### config.mk
export PLATFORM = asap7
export DESIGN_NAME = bin2bcd_seq
export DESIGN_NICKNAME = d
export VERILOG_FILES = /design/src/rtl/bin2bcd_pkg.sv /design/src/rtl/bin2bcd_seq_bcd_digit_adj.sv /design/src/rtl/bin2bcd_seq.sv
export SDC_FILE = /design/constraint.sdc
export NUM_CORES = 1
export LEC_CHECK = 0
export BUFFER_PORTS_ARGS = -buffer_cell BUFx2_ASAP7_75t_R
export CORE_MARGIN = 2.5
export CORE_UTILIZATION = 58
export CORNER = TC
export DETAILED_ROUTE_END_ITERATION = 8
export HOLD_SLACK_MARGIN = 12.0
export PLACE_DENSITY = 0.92
export SLEW_MARGIN = 30
export SYNTH_ARGS = -nofsm -noshare
export SYNTH_HDL_FRONTEND = slang
export SYNTH_SLANG_ARGS = --single-unit
export TNS_END_PERCENT = 50
### constraint.sdc
# times in ps, capacitances in fF
create_clock -name clk_i -period 261 [get_ports clk_i]
set_input_delay 52.2 -clock clk_i [delete_from_list [all_inputs] [get_ports clk_i]]
set_output_delay 52.2 -clock clk_i [all_outputs]
set_load 5 [all_outputs]
### src/rtl/bin2bcd_pkg.sv
// Shared types and sizing for the binary-to-BCD converter and the display driver.
package bin2bcd_pkg;

  localparam int BCD_W    = 15;
  localparam int BCD_NDIG = 5;
  localparam int CNT_W    = $clog2(BCD_W + 1);

  typedef enum logic [1:0] {
    IDLE,
    SHIFT,
    DONE
  } state_e;

  function automatic longint unsigned pow10(input int n);
    longint unsigned p;
    p = 64'd1;
    for (int i = 0; i < n; i++) p = p * 64'd10;
    return p;
  endfunction

endpackage

### src/rtl/bin2bcd_seq_bcd_digit_adj.sv
// Double-dabble correction cell: a BCD digit of 5 or more gets +3 before the shift.
module bcd_digit_adj (
  input  logic [3:0] digit_i,
  output logic [3:0] digit_o
);

  assign digit_o = (digit_i >= 4'd5) ? digit_i + 4'd3 : digit_i;

endmodule

### src/rtl/bin2bcd_seq.sv
// Iterative double-dabble converter: W shift cycles plus one DONE cycle per conversion.
// Optional macro BCD_LZB_EN adds a registered leading-zero blanking mask (blank_o).
module bin2bcd_seq
  import bin2bcd_pkg::*;
#(
  parameter int W    = BCD_W,
  parameter int NDIG = BCD_NDIG
) (
  input  logic              clk_i,
  input  logic              rst_i,
  input  logic              start_i,
  input  logic [W-1:0]      bin_i,
  output logic              busy_o,
  output logic              valid_o,
  output logic [4*NDIG-1:0] bcd_o
`ifdef BCD_LZB_EN
  ,
  output logic [NDIG-1:0]   blank_o
`endif
);

  localparam int CW = $clog2(W + 1);
  localparam longint unsigned MAX_BIN = (64'd1 << W) - 64'd1;

  generate
    if (pow10(NDIG) <= MAX_BIN) begin : g_ndig_too_small
      $error("bin2bcd_seq: NDIG digits cannot represent a W-bit value");
    end
  endgenerate

  state_e            state_q, state_d;
  logic [CW-1:0]     cnt_q, cnt_d;
  logic [W-1:0]      sr_q, sr_d;
  logic [4*NDIG-1:0] scr_q, scr_d;
  logic [4*NDIG-1:0] scr_adj;
  logic [4*NDIG-1:0] bcd_q, bcd_d;
  logic              busy_q, busy_d;
  logic              valid_q, valid_d;

  for (genvar g = 0; g < NDIG; g++) begin : g_adj
    bcd_digit_adj u_adj (
      .digit_i (scr_q[4*g +: 4]),
      .digit_o (scr_adj[4*g +: 4])
    );
  end

`ifdef BCD_LZB_EN
  logic [NDIG-1:0] blank_q, blank_d, blank_calc;
  logic            any_nz;

  // Scanning from the top digit down, a digit is blank until a nonzero digit has been seen.
  always_comb begin
    any_nz     = 1'b0;
    blank_calc = '0;
    for (int i = NDIG - 1; i >= 1; i--) begin
      any_nz        = any_nz | (scr_q[4*i +: 4] != 4'd0);
      blank_calc[i] = ~any_nz;
    end
  end
`endif

  always_ff @(posedge clk_i) begin
    if (rst_i) begin
      state_q <= IDLE;
      cnt_q   <= '0;
      sr_q    <= '0;
      scr_q   <= '0;
      bcd_q   <= '0;
      busy_q  <= 1'b0;
      valid_q <= 1'b0;
`ifdef BCD_LZB_EN
      blank_q <= {{(NDIG-1){1'b1}}, 1'b0};
`endif
    end else begin
      state_q <= state_d;
      cnt_q   <= cnt_d;
      sr_q    <= sr_d;
      scr_q   <= scr_d;
      bcd_q   <= bcd_d;
      busy_q  <= busy_d;
      valid_q <= valid_d;
`ifdef BCD_LZB_EN
      blank_q <= blank_d;
`endif
    end
  end

  always_comb begin
    state_d = state_q;
    cnt_d   = cnt_q;
    sr_d    = sr_q;
    scr_d   = scr_q;
    bcd_d   = bcd_q;
    busy_d  = busy_q;
    valid_d = 1'b0;
`ifdef BCD_LZB_EN
    blank_d = blank_q;
`endif
    case (state_q)
      IDLE: begin
        if (start_i) begin
          sr_d    = bin_i;
          scr_d   = '0;
          cnt_d   = CW'(W);
          busy_d  = 1'b1;
          state_d = SHIFT;
        end
      end
      SHIFT: begin
        {scr_d, sr_d} = {scr_adj, sr_q} << 1;
        cnt_d = cnt_q - CW'(1);
        if (cnt_q == CW'(1)) state_d = DONE;
      end
      DONE: begin
        bcd_d   = scr_q;
        valid_d = 1'b1;
        busy_d  = 1'b0;
`ifdef BCD_LZB_EN
        blank_d = blank_calc;
`endif
        state_d = IDLE;
      end
      default: state_d = IDLE;
    endcase
  end

  assign busy_o  = busy_q;
  assign valid_o = valid_q;
  assign bcd_o   = bcd_q;
`ifdef BCD_LZB_EN
  assign blank_o = blank_q;
`endif

endmodule

==> flow_summary.json, run 1 <==
{
  "syn_inst": 320,
  "post-place-ws_ps": 30.9,
  "die_x_um": 13.7,
  "start_util_pct": 60.5,
  "rsz0062_at_grt": "false",
  "max-cap-violations": 0,
  "fin_crit_sh_pct": 94.8,
  "grt_pass1_vias": 2813,
  "cp.required_ps": 308,
  "synth.net_count": 338,
  "grt_pass1_wl_mm": 1.32,
  "clk_latency_ps": 64,
  "vias": 2994,
  "avgSynthCellArea_um2": 0.137,
  "crit_fanout": 21,
  "hp-start": "start_i",
  "hold_class": "in -> reg",
  "ctsResizeCount": 0,
  "crit_type": "reg -> reg",
  "grt_start_max_net_pins": 22,
  "internal_power_uw": 491,
  "r2r-end": "bcd_o[1]$_SDFFE_PP0P_",
  "finalMaxSlewViolations": 0,
  "cts_max_level": 3,
  "reg2reg_from": "state_q[0]$_SDFFE_PP0P_",
  "cp.arrival_ps": 295,
  "hold_end": "sr_q[1]$_SDFFE_PP0P_",
  "cts_max_path_buffers": 2,
  "final_cell_area_um2": 49.8,
  "die_area_um2": 187,
  "cp-start-kind": "flop",
  "routedWlPerCell_um": 1.85,
  "max-slew-margin-rel_pct": 69.1,
  "place_inst": 401,
  "drt_wl_total_um": 794,
  "clock-root-buffer": "BUFx2",
  "r2r_setup_slack_ps": 13,
  "utilization_pct": 68.9,
  "worst_pin_slew_ps": 98.9,
  "clock_sinks": 63,
  "hold_ws_ps": 17.0,
  "drc": 0,
  "cellPowerDensity_mw_per_mm2": 13300,
  "p_leak_nw": 42.6,
  "numCtsBuffers": 9,
  "yosys_warnings": 1,
  "pwr-share-comb_pct": 11.6,
  "tns_ps": 0,
  "hold_violations": 0,
  "p_total_uw": 662,
  "fin_cells": 429,
  "syn_area_um2": 43.7,
  "status": "completed",
  "diodes": 0,
  "dr.pass1.iters": 4,
  "skew_ps": 5.60,
  "first_iter_violations": 102,
  "final.setup.worst_slack_ps": 13.4,
  "end_kind": "flop",
  "sw_frac_of_total_pct": 25.7,
  "area_delta_synth_final_pct": 14.0,
  "cts_tree": "done",
  "dpl_cell_area_um2": 46.6,
  "max-vdd-ir-drop_mv": 3.98,
  "antenna_left": 0,
  "routabilityCongestion": 0.521,
  "seqPwrFrac_pct": 46.5,
  "rows": 31,
  "ys_seq_elements": 63,
  "path_clk_slew_ps": 36,
  "holdPathStages": 3,
  "grt_overflow": 0,
  "clkPwrFrac_pct": 41.9,
  "ys_seq_area_share_pct": 42.0,
  "avgViaCountPerCell": 6.98,
  "detailedPlacementHpwl_um": 547,
  "port_buffers": 39,
  "gr-usage-all-layers_pct": 5.19,
  "layout_min_cycle_time_ps": 248,
  "fmax_mhz": 4040,
  "ioPinCount": 40,
  "finalSetupViolations": 0,
  "synthArstFlopShare_pct": 0,
  "die_h_um": 13.7,
  "switchingPower_uw": 170,
  "synth_cell_types": 28,
  "layout-drive-gt1-share_pct": 29.4,
  "core_um2": 72.3,
  "fin_nets": 380,
  "synthFlopType": "DFFHQNx1",
  "reg2reg_depth": 4
}
-- worst max-delay path, cell delays in order, from the launching register on --
cell and delay (ps):
DFFHQNx1 80, BUFx3 51, AO21x1 35, BUFx6f 28, OAI22x1 22
-- worst max path at each step --
| stage | from | to | slack, ps | cells past startpoint |
|---|---|---|---|---|
| CTS | state_q[0]$_SDFFE_PP0P_ | scr_q[18]$_SDFFE_PP0P_ | 20 | 4 |
| global placement | state_q[0]$_SDFFE_PP0P_ | bcd_o[11]$_SDFFE_PP0P_ | 33 | 4 |
| finish | state_q[0]$_SDFFE_PP0P_ | bcd_o[1]$_SDFFE_PP0P_ | 13 | 4 |
| floorplan | state_q[0]$_SDFFE_PP0P_ | sr_q[0]$_SDFFE_PP0P_ | 60 | 6 |
| detailed placement | state_q[0]$_SDFFE_PP0P_ | bcd_o[9]$_SDFFE_PP0P_ | 31 | 4 |
| global route | state_q[0]$_SDFFE_PP0P_ | scr_q[18]$_SDFFE_PP0P_ | 10 | 4 |
-- sequential cells by signal (all words and copies together) (netlist names) --
name     flops
busy_o       1
sr_q        15
bcd_o       20
cnt_q        4
state_q      2
scr_q       20
valid_o      1
-- repair_timing --
item | CTS | global route
hold buffers | 12 | 0
endpoints found under the hold margin | 12 | 0
setup buffers | 0 | 0
-- power by group through the flow --
stage	clock [mW]	combinational [mW]	sequential (mW)
2_1_floorplan	0	0.0675	0.318
3_3_place_gp	0	0.0720	0.320
3_5_place_dp	0	0.0731	0.321
4_1_cts	0.277	0.0763	0.308
5_1_grt	0.287	0.0806	0.309
6_report	0.277	0.0767	0.308
-- routing by layer --
| layer | up-vias | GRT usage [%] | routed length (um) |
|---|---|---|---|
| M2 | 1606 | 10.2 | 280 |
| M4 | 32 | 2.66 | 74 |
| M7 | - | 0 | 0 |
| M1 | 1201 | - | - |
| M3 | 155 | 10.7 | 409 |
| M6 | 0 | 0 | 0 |
| M5 | 0 | 1.68 | 29 |
-- cells in the final DEF, fill, tap and decap left out, drive strengths merged --
cell type	n
NAND2	14
OA211	7
AO221	13
BUF	74
OAI22	41
OR3	4
OA21	10
DFFHQN	63
AOI21	16
AND2	8
NAND3	4
AND5	2
AND3	5
NOR2	2
AO21	18
OAI21	5
XNOR2	4
AND4	1
AO32	12
AOI221	1
INV	63
-- logic make-up after synthesis --
group	synth area share, %
xor gates and xnor gates	1.47
buffers and inverters	12.5
DFF	42.0
AOI/OAI and AO/OA	35.1
and+or+nand+nor	8.97
-- area by class of cell --
cell class | instances | area [um^2]
Clock buffer | 13 | 2.08
Clock inverter | 3 | 0.277
Fill cell | 357 | 22.5
Inverter | 60 | 2.76
Multi-Input combinational cell | 167 | 19.9
Sequential cell | 63 | 18.4
Tap cell | 62 | 1.81
Timing Repair Buffer | 61 | 4.65
-- cells in the mapped netlist (2+ instances only) --
master	n	share of area, %
AND3x1	5	1.0
NAND2x1	14	2.8
OAI22x1	41	14
NAND3x1	4	1.5
DFFHQNx1	63	42
AO21x1	18	3.6
BUFx6f	2	0.67
OR3x1	4	0.80
INVx1	58	5.8
OAI21x1	5	1.3
NOR2x1	2	0.40
XNOR2x2	4	1.5
BUFx4f	2	0.53
AND5x1	2	0.53
BUFx3	7	1.4
OA21x2	10	2.3
AOI21x1	16	4.3
OA211x2	7	1.9
AO32x1	12	3.2
AND2x2	7	1.4
BUFx2	18	3.0
AO221x1	13	4.3
Power figures use the tool's default switching activity.
==> inputs of run 2 (changes only) <==
--- a/config.mk
+++ b/config.mk
@@ -7,11 +7,11 @@
 export LEC_CHECK = 0
 export BUFFER_PORTS_ARGS = -buffer_cell BUFx2_ASAP7_75t_R
 export CORE_MARGIN = 2.5
-export CORE_UTILIZATION = 58
+export CORE_UTILIZATION = 30
 export CORNER = TC
 export DETAILED_ROUTE_END_ITERATION = 8
 export HOLD_SLACK_MARGIN = 12.0
-export PLACE_DENSITY = 0.92
+export PLACE_DENSITY = 0.6
 export SLEW_MARGIN = 30
 export SYNTH_ARGS = -nofsm -noshare
 export SYNTH_HDL_FRONTEND = slang
==> run 2 against run 1 <==
Against the previous run:
- clock-buffer cell count rose by 1
- cell count rose by 5.1%
- largest power group unchanged
- flip-flop and latch count did not move
- sequential power barely moved
- power fell by 6.2%
- clock power fell by 15%
==> flow_summary.json, run 2 (synthesis results as in run 1) <==
{
  "cp-start-kind": "flop",
  "final_cell_area_um2": 50.1,
  "place_inst": 426,
  "r2r-end": "bcd_o[1]$_SDFFE_PP0P_",
  "hold_violations": 0,
  "utilization_pct": 36.0,
  "fin_nets": 379,
  "routabilityCongestion": 0.498,
  "crit_fanout": 21,
  "final_cell_mix": "63 x DFFHQNx1, 58 x INVx1, 50 x BUFx2, 41 x OAI22x1, 18 x AO21x1",
  "port_buffers": 39,
  "r2r_setup_slack_ps": 22,
  "end_kind": "flop",
  "crit_buf_inv": 2,
  "finalMaxSlewViolations": 0,
  "crit_type": "reg -> reg",
  "cp.arrival_ps": 287,
  "holdPathStages": 3,
  "clock-root-buffer": "BUFx4",
  "gr-usage-all-layers_pct": 3.51,
  "rows": 43,
  "die_area_um2": 292,
  "reg2reg_from": "state_q[0]$_SDFFE_PP0P_",
  "vias": 2952,
  "skew_ps": 3.92,
  "cpPeakStageDelay_ps": 74,
  "numCtsBuffers": 9,
  "die_h_um": 17.1,
  "cts_max_path_buffers": 2,
  "core_um2": 139,
  "area_delta_synth_final_pct": 14.5,
  "hold_end": "sr_q[4]$_SDFFE_PP0P_",
  "layout_min_cycle_time_ps": 239,
  "drt_wl_total_um": 820,
  "layout-drive-gt1-share_pct": 29.0,
  "dr.pass1.iters": 3,
  "worst_pin_slew_ps": 97.2,
  "finalSetupViolations": 0,
  "status": "completed",
  "wl_m2_um": 330,
  "grt_start_max_net_pins": 22,
  "rsz0062_at_grt": "false",
  "cp.required_ps": 308,
  "p_leak_nw": 41.9,
  "max-slew-margin-rel_pct": 69.6,
  "antenna_left": 0,
  "avgViaCountPerCell": 6.55,
  "fmax_mhz": 4180,
  "path_clk_slew_ps": 20,
  "cp_num_cells": 4,
  "cp_slowest_cell": "DFFHQNx1",
  "clock_sinks": 63,
  "grt_pass1_wl_mm": 1.30,
  "cellPowerDensity_mw_per_mm2": 12400,
  "drc": 0,
  "routed.top_layer": "M5",
  "hold_class": "in -> reg",
  "fin_crit_sh_pct": 91.7,
  "tns_ps": 0,
  "first_iter_violations": 100,
  "die_x_um": 17.1,
  "max-cap-violations": 0,
  "grt_overflow": 0,
  "dpl_cell_area_um2": 47.4,
  "wl_m3_um": 373,
  "ioPinCount": 40,
  "layout_commonest_cell": "DFFHQNx1",
  "diodes": 0,
  "crit_family": "buffers and inverters",
  "detailedPlacementHpwl_um": 597,
  "crit_chain": "BUFx3, AO21x1, BUFx6f, OAI22x1",
  "reg2reg_depth": 4,
  "cts_max_level": 3,
  "routedWlPerCell_um": 1.82,
  "route.m4.wl_um": 87,
  "hp-start": "bin_i[4]",
  "clk_latency_ps": 62,
  "fin_cells": 451,
  "max-vdd-ir-drop_mv": 3.66,
  "grt_pass1_vias": 2717,
  "cts_tree": "done",
  "start_util_pct": 31.4
}
run 2: cell count changes in the layout (fill, tap and decap cells not counted):
cell / before / now
BUFx10: 0 / 1
BUFx2: 60 / 50
BUFx24: 3 / 1
BUFx3: 9 / 10
BUFx4: 0 / 9
BUFx4f: 1 / 2
INVx5: 2 / 0
run 2: area by class of cell:
class | instances | area, um^2
Clock buffer | 14 | 1.87
Clock inverter | 1 | 0.0729
Fill cell | 654 | 89.1
Inverter | 60 | 2.76
Multi-Input combinational cell | 167 | 19.9
Sequential cell | 63 | 18.4
Tap cell | 86 | 2.51
Timing Repair Buffer | 60 | 4.59
run 2: routing by layer:
metal  vias to the layer above  GRT usage [%]
M4                          27           2.33
M1                        1198              -
M6                           0              0
M5                           0           1.16
M3                         122           6.39
M2                        1605           7.35
M7                           -              0
run 2: per-stage QoR:
| stage | hold slack [ps] | total power, mW | setup slack, ps |
|---|---|---|---|
| floorplan | 51.0 | 0.385 | 60.2 |
| global placement | 52.5 | 0.394 | 28.7 |
| detailed placement | 52.9 | 0.395 | 29.6 |
| CTS | 12.1 | 0.624 | 26.6 |
| global route | 12.1 | 0.639 | 16.3 |
| finish | 14.9 | 0.621 | 21.8 |
run 2: timing repair:
action	4_1_cts	5_1_grt
endpoints found under the setup margin	0	0
hold buffers	3	7
setup buffers	0	0
endpoints found under the hold margin	3	7
resized for setup	0	0
run 2: report_power, final:
part	internal, mW	leakage, nW	switching, mW
logic	0.0328	25.4	0.0433
clock network	0.135	2.52	0.101
registers	0.299	14.0	0.0104
run 2: worst min-delay path: stages:
cell,delay [ps]
BUFx2,16
OAI22x1,13
AOI21x1,10
run 2: worst max-delay path by stage:
stage                     slack [ps]                     end                    start
after global routing              16   bcd_o[2]$_SDFFE_PP0P_  state_q[0]$_SDFFE_PP0P_
after floorplan                   60    sr_q[0]$_SDFFE_PP0P_  state_q[0]$_SDFFE_PP0P_
after detailed placement          30   bcd_o[9]$_SDFFE_PP0P_  state_q[0]$_SDFFE_PP0P_
after global placement            29   bcd_o[5]$_SDFFE_PP0P_  state_q[0]$_SDFFE_PP0P_
final                             22   bcd_o[1]$_SDFFE_PP0P_  state_q[0]$_SDFFE_PP0P_
after CTS                         27  scr_q[18]$_SDFFE_PP0P_  state_q[0]$_SDFFE_PP0P_
==> inputs of run 3 (changes only) <==
--- a/config.mk
+++ b/config.mk
@@ -12,8 +12,9 @@
 export DETAILED_ROUTE_END_ITERATION = 8
 export HOLD_SLACK_MARGIN = 12.0
 export PLACE_DENSITY = 0.6
-export SLEW_MARGIN = 30
 export SYNTH_ARGS = -nofsm -noshare
 export SYNTH_HDL_FRONTEND = slang
+export SYNTH_HIERARCHICAL = 1
+export SYNTH_MINIMUM_KEEP_SIZE = 0
 export SYNTH_SLANG_ARGS = --single-unit
 export TNS_END_PERCENT = 50
==> run 3 against run 2 <==
Against the previous run:
- synthesized cell count down 4.4%
- cell count down 2.7%
- largest power group unchanged
- hold slack better by 2.4 ps
- synthesized area down 2.9%
- flip-flop and latch count unchanged
- via count down 5.0%
- design area down 1.5%
- first-iteration DRC count up 3.0%
==> flow_summary.json, run 3 <==
{
  "hold_class": "in -> reg",
  "worst_pin_slew_ps": 104,
  "antenna_left": 0,
  "grt_util_m3_pct": 5.85,
  "cp-start-kind": "flop",
  "die_x_um": 16.9,
  "core_um2": 137,
  "post-place-ws_ps": 38.9,
  "path_clk_slew_ps": 21,
  "skew_ps": 3.41,
  "crit_chain": "BUFx3, OA21x2, OA21x2, AOI221x1",
  "grt_overflow": 0,
  "cellPowerDensity_mw_per_mm2": 12800,
  "hp-start": "bin_i[3]",
  "grt_use_m4_pct": 2.88,
  "drc": 0,
  "p_leak_nw": 42.4,
  "drt_wl_total_um": 780,
  "holdPathStages": 3,
  "dr.pass1.iters": 4,
  "hold_end": "sr_q[3]$_SDFFE_PP0P_",
  "fin_nets": 366,
  "finalSetupViolations": 0,
  "reg2reg_depth": 4,
  "fillerInstances": 662,
  "clk_latency_ps": 62,
  "switchingPower_uw": 154,
  "routedWlPerCell_um": 1.78,
  "gr-usage-all-layers_pct": 3.36,
  "port_buffers": 39,
  "cts_tree": "done",
  "layout_min_cycle_time_ps": 225,
  "max-cap-violations": 0,
  "crit_top_cell": "OA21x2",
  "status": "completed",
  "cpPeakStageDelay_ps": 84,
  "cts_setup_buffers": 0,
  "tns_ps": 0,
  "layout-drive-gt1-share_pct": 33.4,
  "clock_sinks": 63,
  "r2r-end": "sr_q[8]$_SDFFE_PP0P_",
  "r2r_setup_slack_ps": 36,
  "clkPwrFrac_pct": 41.5,
  "rsz0062_at_grt": "false",
  "finalMaxSlewViolations": 0,
  "ctsResizeCount": 0,
  "grtUsagem2_pct": 7.03,
  "postCtsHoldBufs": 0,
  "synth.net_count": 324,
  "pwr-share-comb_pct": 10.1,
  "die_h_um": 16.9,
  "yosys_warnings": 37,
  "routabilityCongestion": 0.494,
  "diodes": 0,
  "vias": 2805,
  "crit_fanout": 17,
  "grt_pass1_vias": 2537,
  "clock-root-buffer": "BUFx4",
  "layout_commonest_cell": "DFFHQNx1",
  "utilization_pct": 35.9,
  "avgViaCountPerCell": 6.39,
  "reg2reg_from": "state_q[1]$_SDFFE_PP0P_",
  "start_util_pct": 30.9,
  "final_cell_mix": "63 x DFFHQNx1, 54 x INVx1, 40 x BUFx2, 24 x OA21x2",
  "cp_slowest_cell": "DFFHQNx1",
  "avgSynthCellArea_um2": 0.139,
  "crit_type": "reg -> reg",
  "grt_pass1_wl_mm": 1.23,
  "hold_violations": 0,
  "rows": 43,
  "die_area_um2": 286,
  "syn_area_um2": 42.5,
  "fmax_mhz": 4450,
  "syn_inst": 306,
  "final.setup.worst_slack_ps": 36.2,
  "numCtsBuffers": 9,
  "ioPinCount": 40,
  "fin_crit_sh_pct": 86.1,
  "cts_max_level": 3,
  "seqPwrFrac_pct": 48.4,
  "max-slew-margin-rel_pct": 67.4,
  "top_usage_layer": "M2",
  "cts_max_path_buffers": 2,
  "grt_start_max_net_pins": 22,
  "sw_frac_of_total_pct": 24.3,
  "detailedPlacementHpwl_um": 556,
  "cp.arrival_ps": 280,
  "area_delta_synth_final_pct": 16.2,
  "cp.required_ps": 316,
  "max-vdd-ir-drop_mv": 4.46,
  "internal_power_uw": 479,
  "first_iter_violations": 103,
  "end_kind": "flop"
}
[run 3: changes by cell type in the layout (fill, tap and decap cells not counted), moves of 5 or more]
cell and delta:
AND2x2 -5, BUFx2 -10, AOI21x1 -10, AO21x2 +5, AO21x1 -12, OAI22x1 -21
NOR2x1 +16, AO32x1 +8, OA21x2 +14, INVx2 +5, AO221x1 -13, AOI221x1 +15
[run 3: critical path, delay by kind of cell (launching register included)]
kind                   cells  cell delay [ps]
flip-flops                 1               84
buffers and inverters      1               35
AO/OA/AOI/OAI              3               95
[run 3: power by group through the flow]
stage	combinational (mW)	clock, mW	sequential (mW)
CTS	0.0646	0.267	0.306
global route	0.0679	0.277	0.307
finish	0.0640	0.263	0.306
floorplan	0.0560	0	0.316
detailed placement	0.0644	0	0.318
global placement	0.0642	0	0.318
[run 3: worst max path at each step]
stage | to | from | cells after the start | slack (ps)
after global routing | cnt_q[3]$_SDFFE_PP0P_ | state_q[1]$_SDFFE_PP0P_ | 4 | 25
after CTS | sr_q[10]$_SDFFE_PP0P_ | state_q[1]$_SDFFE_PP0P_ | 4 | 35
final | sr_q[8]$_SDFFE_PP0P_ | state_q[1]$_SDFFE_PP0P_ | 4 | 36
after global placement | cnt_q[3]$_SDFFE_PP0P_ | state_q[1]$_SDFFE_PP0P_ | 4 | 39
after detailed placement | cnt_q[3]$_SDFFE_PP0P_ | state_q[1]$_SDFFE_PP0P_ | 4 | 39
after floorplan | sr_q[10]$_SDFFE_PP0P_ | state_q[0]$_SDFFE_PP0P_ | 5 | 62
[run 3: stage by stage]
stage	hold WS, ps	cell area, um^2	power, mW	cells
final	17.2	49.3	0.633	439
after global routing	13.1	49.3	0.652	439
after detailed placement	52.5	47.1	0.382	423
after floorplan	50.8	42.5	0.372	306
after CTS	15.9	49.3	0.637	439
after global placement	52.2	47.1	0.382	423
[run 3: final cells by class]
type                    count  area, um^2  share of cell area [%]
repair buffers             49        3.78                    7.65
clock buffers              14        2.04                    4.14
inverters                  60        2.76                    5.59
clock inverters             2       0.175                   0.355
flip-flops and latches     63        18.4                    37.2
well taps                  86        2.51                    5.08
multi-input cells         165        19.7                    40.0
[run 3: per-layer routing]
layer / up-vias / wire length (um)
M2: 1506 / 314
M7: - / 0
M4: 20 / 103
M5: 0 / 20
M1: 1160 / -
M3: 119 / 342
M6: 0 / 0
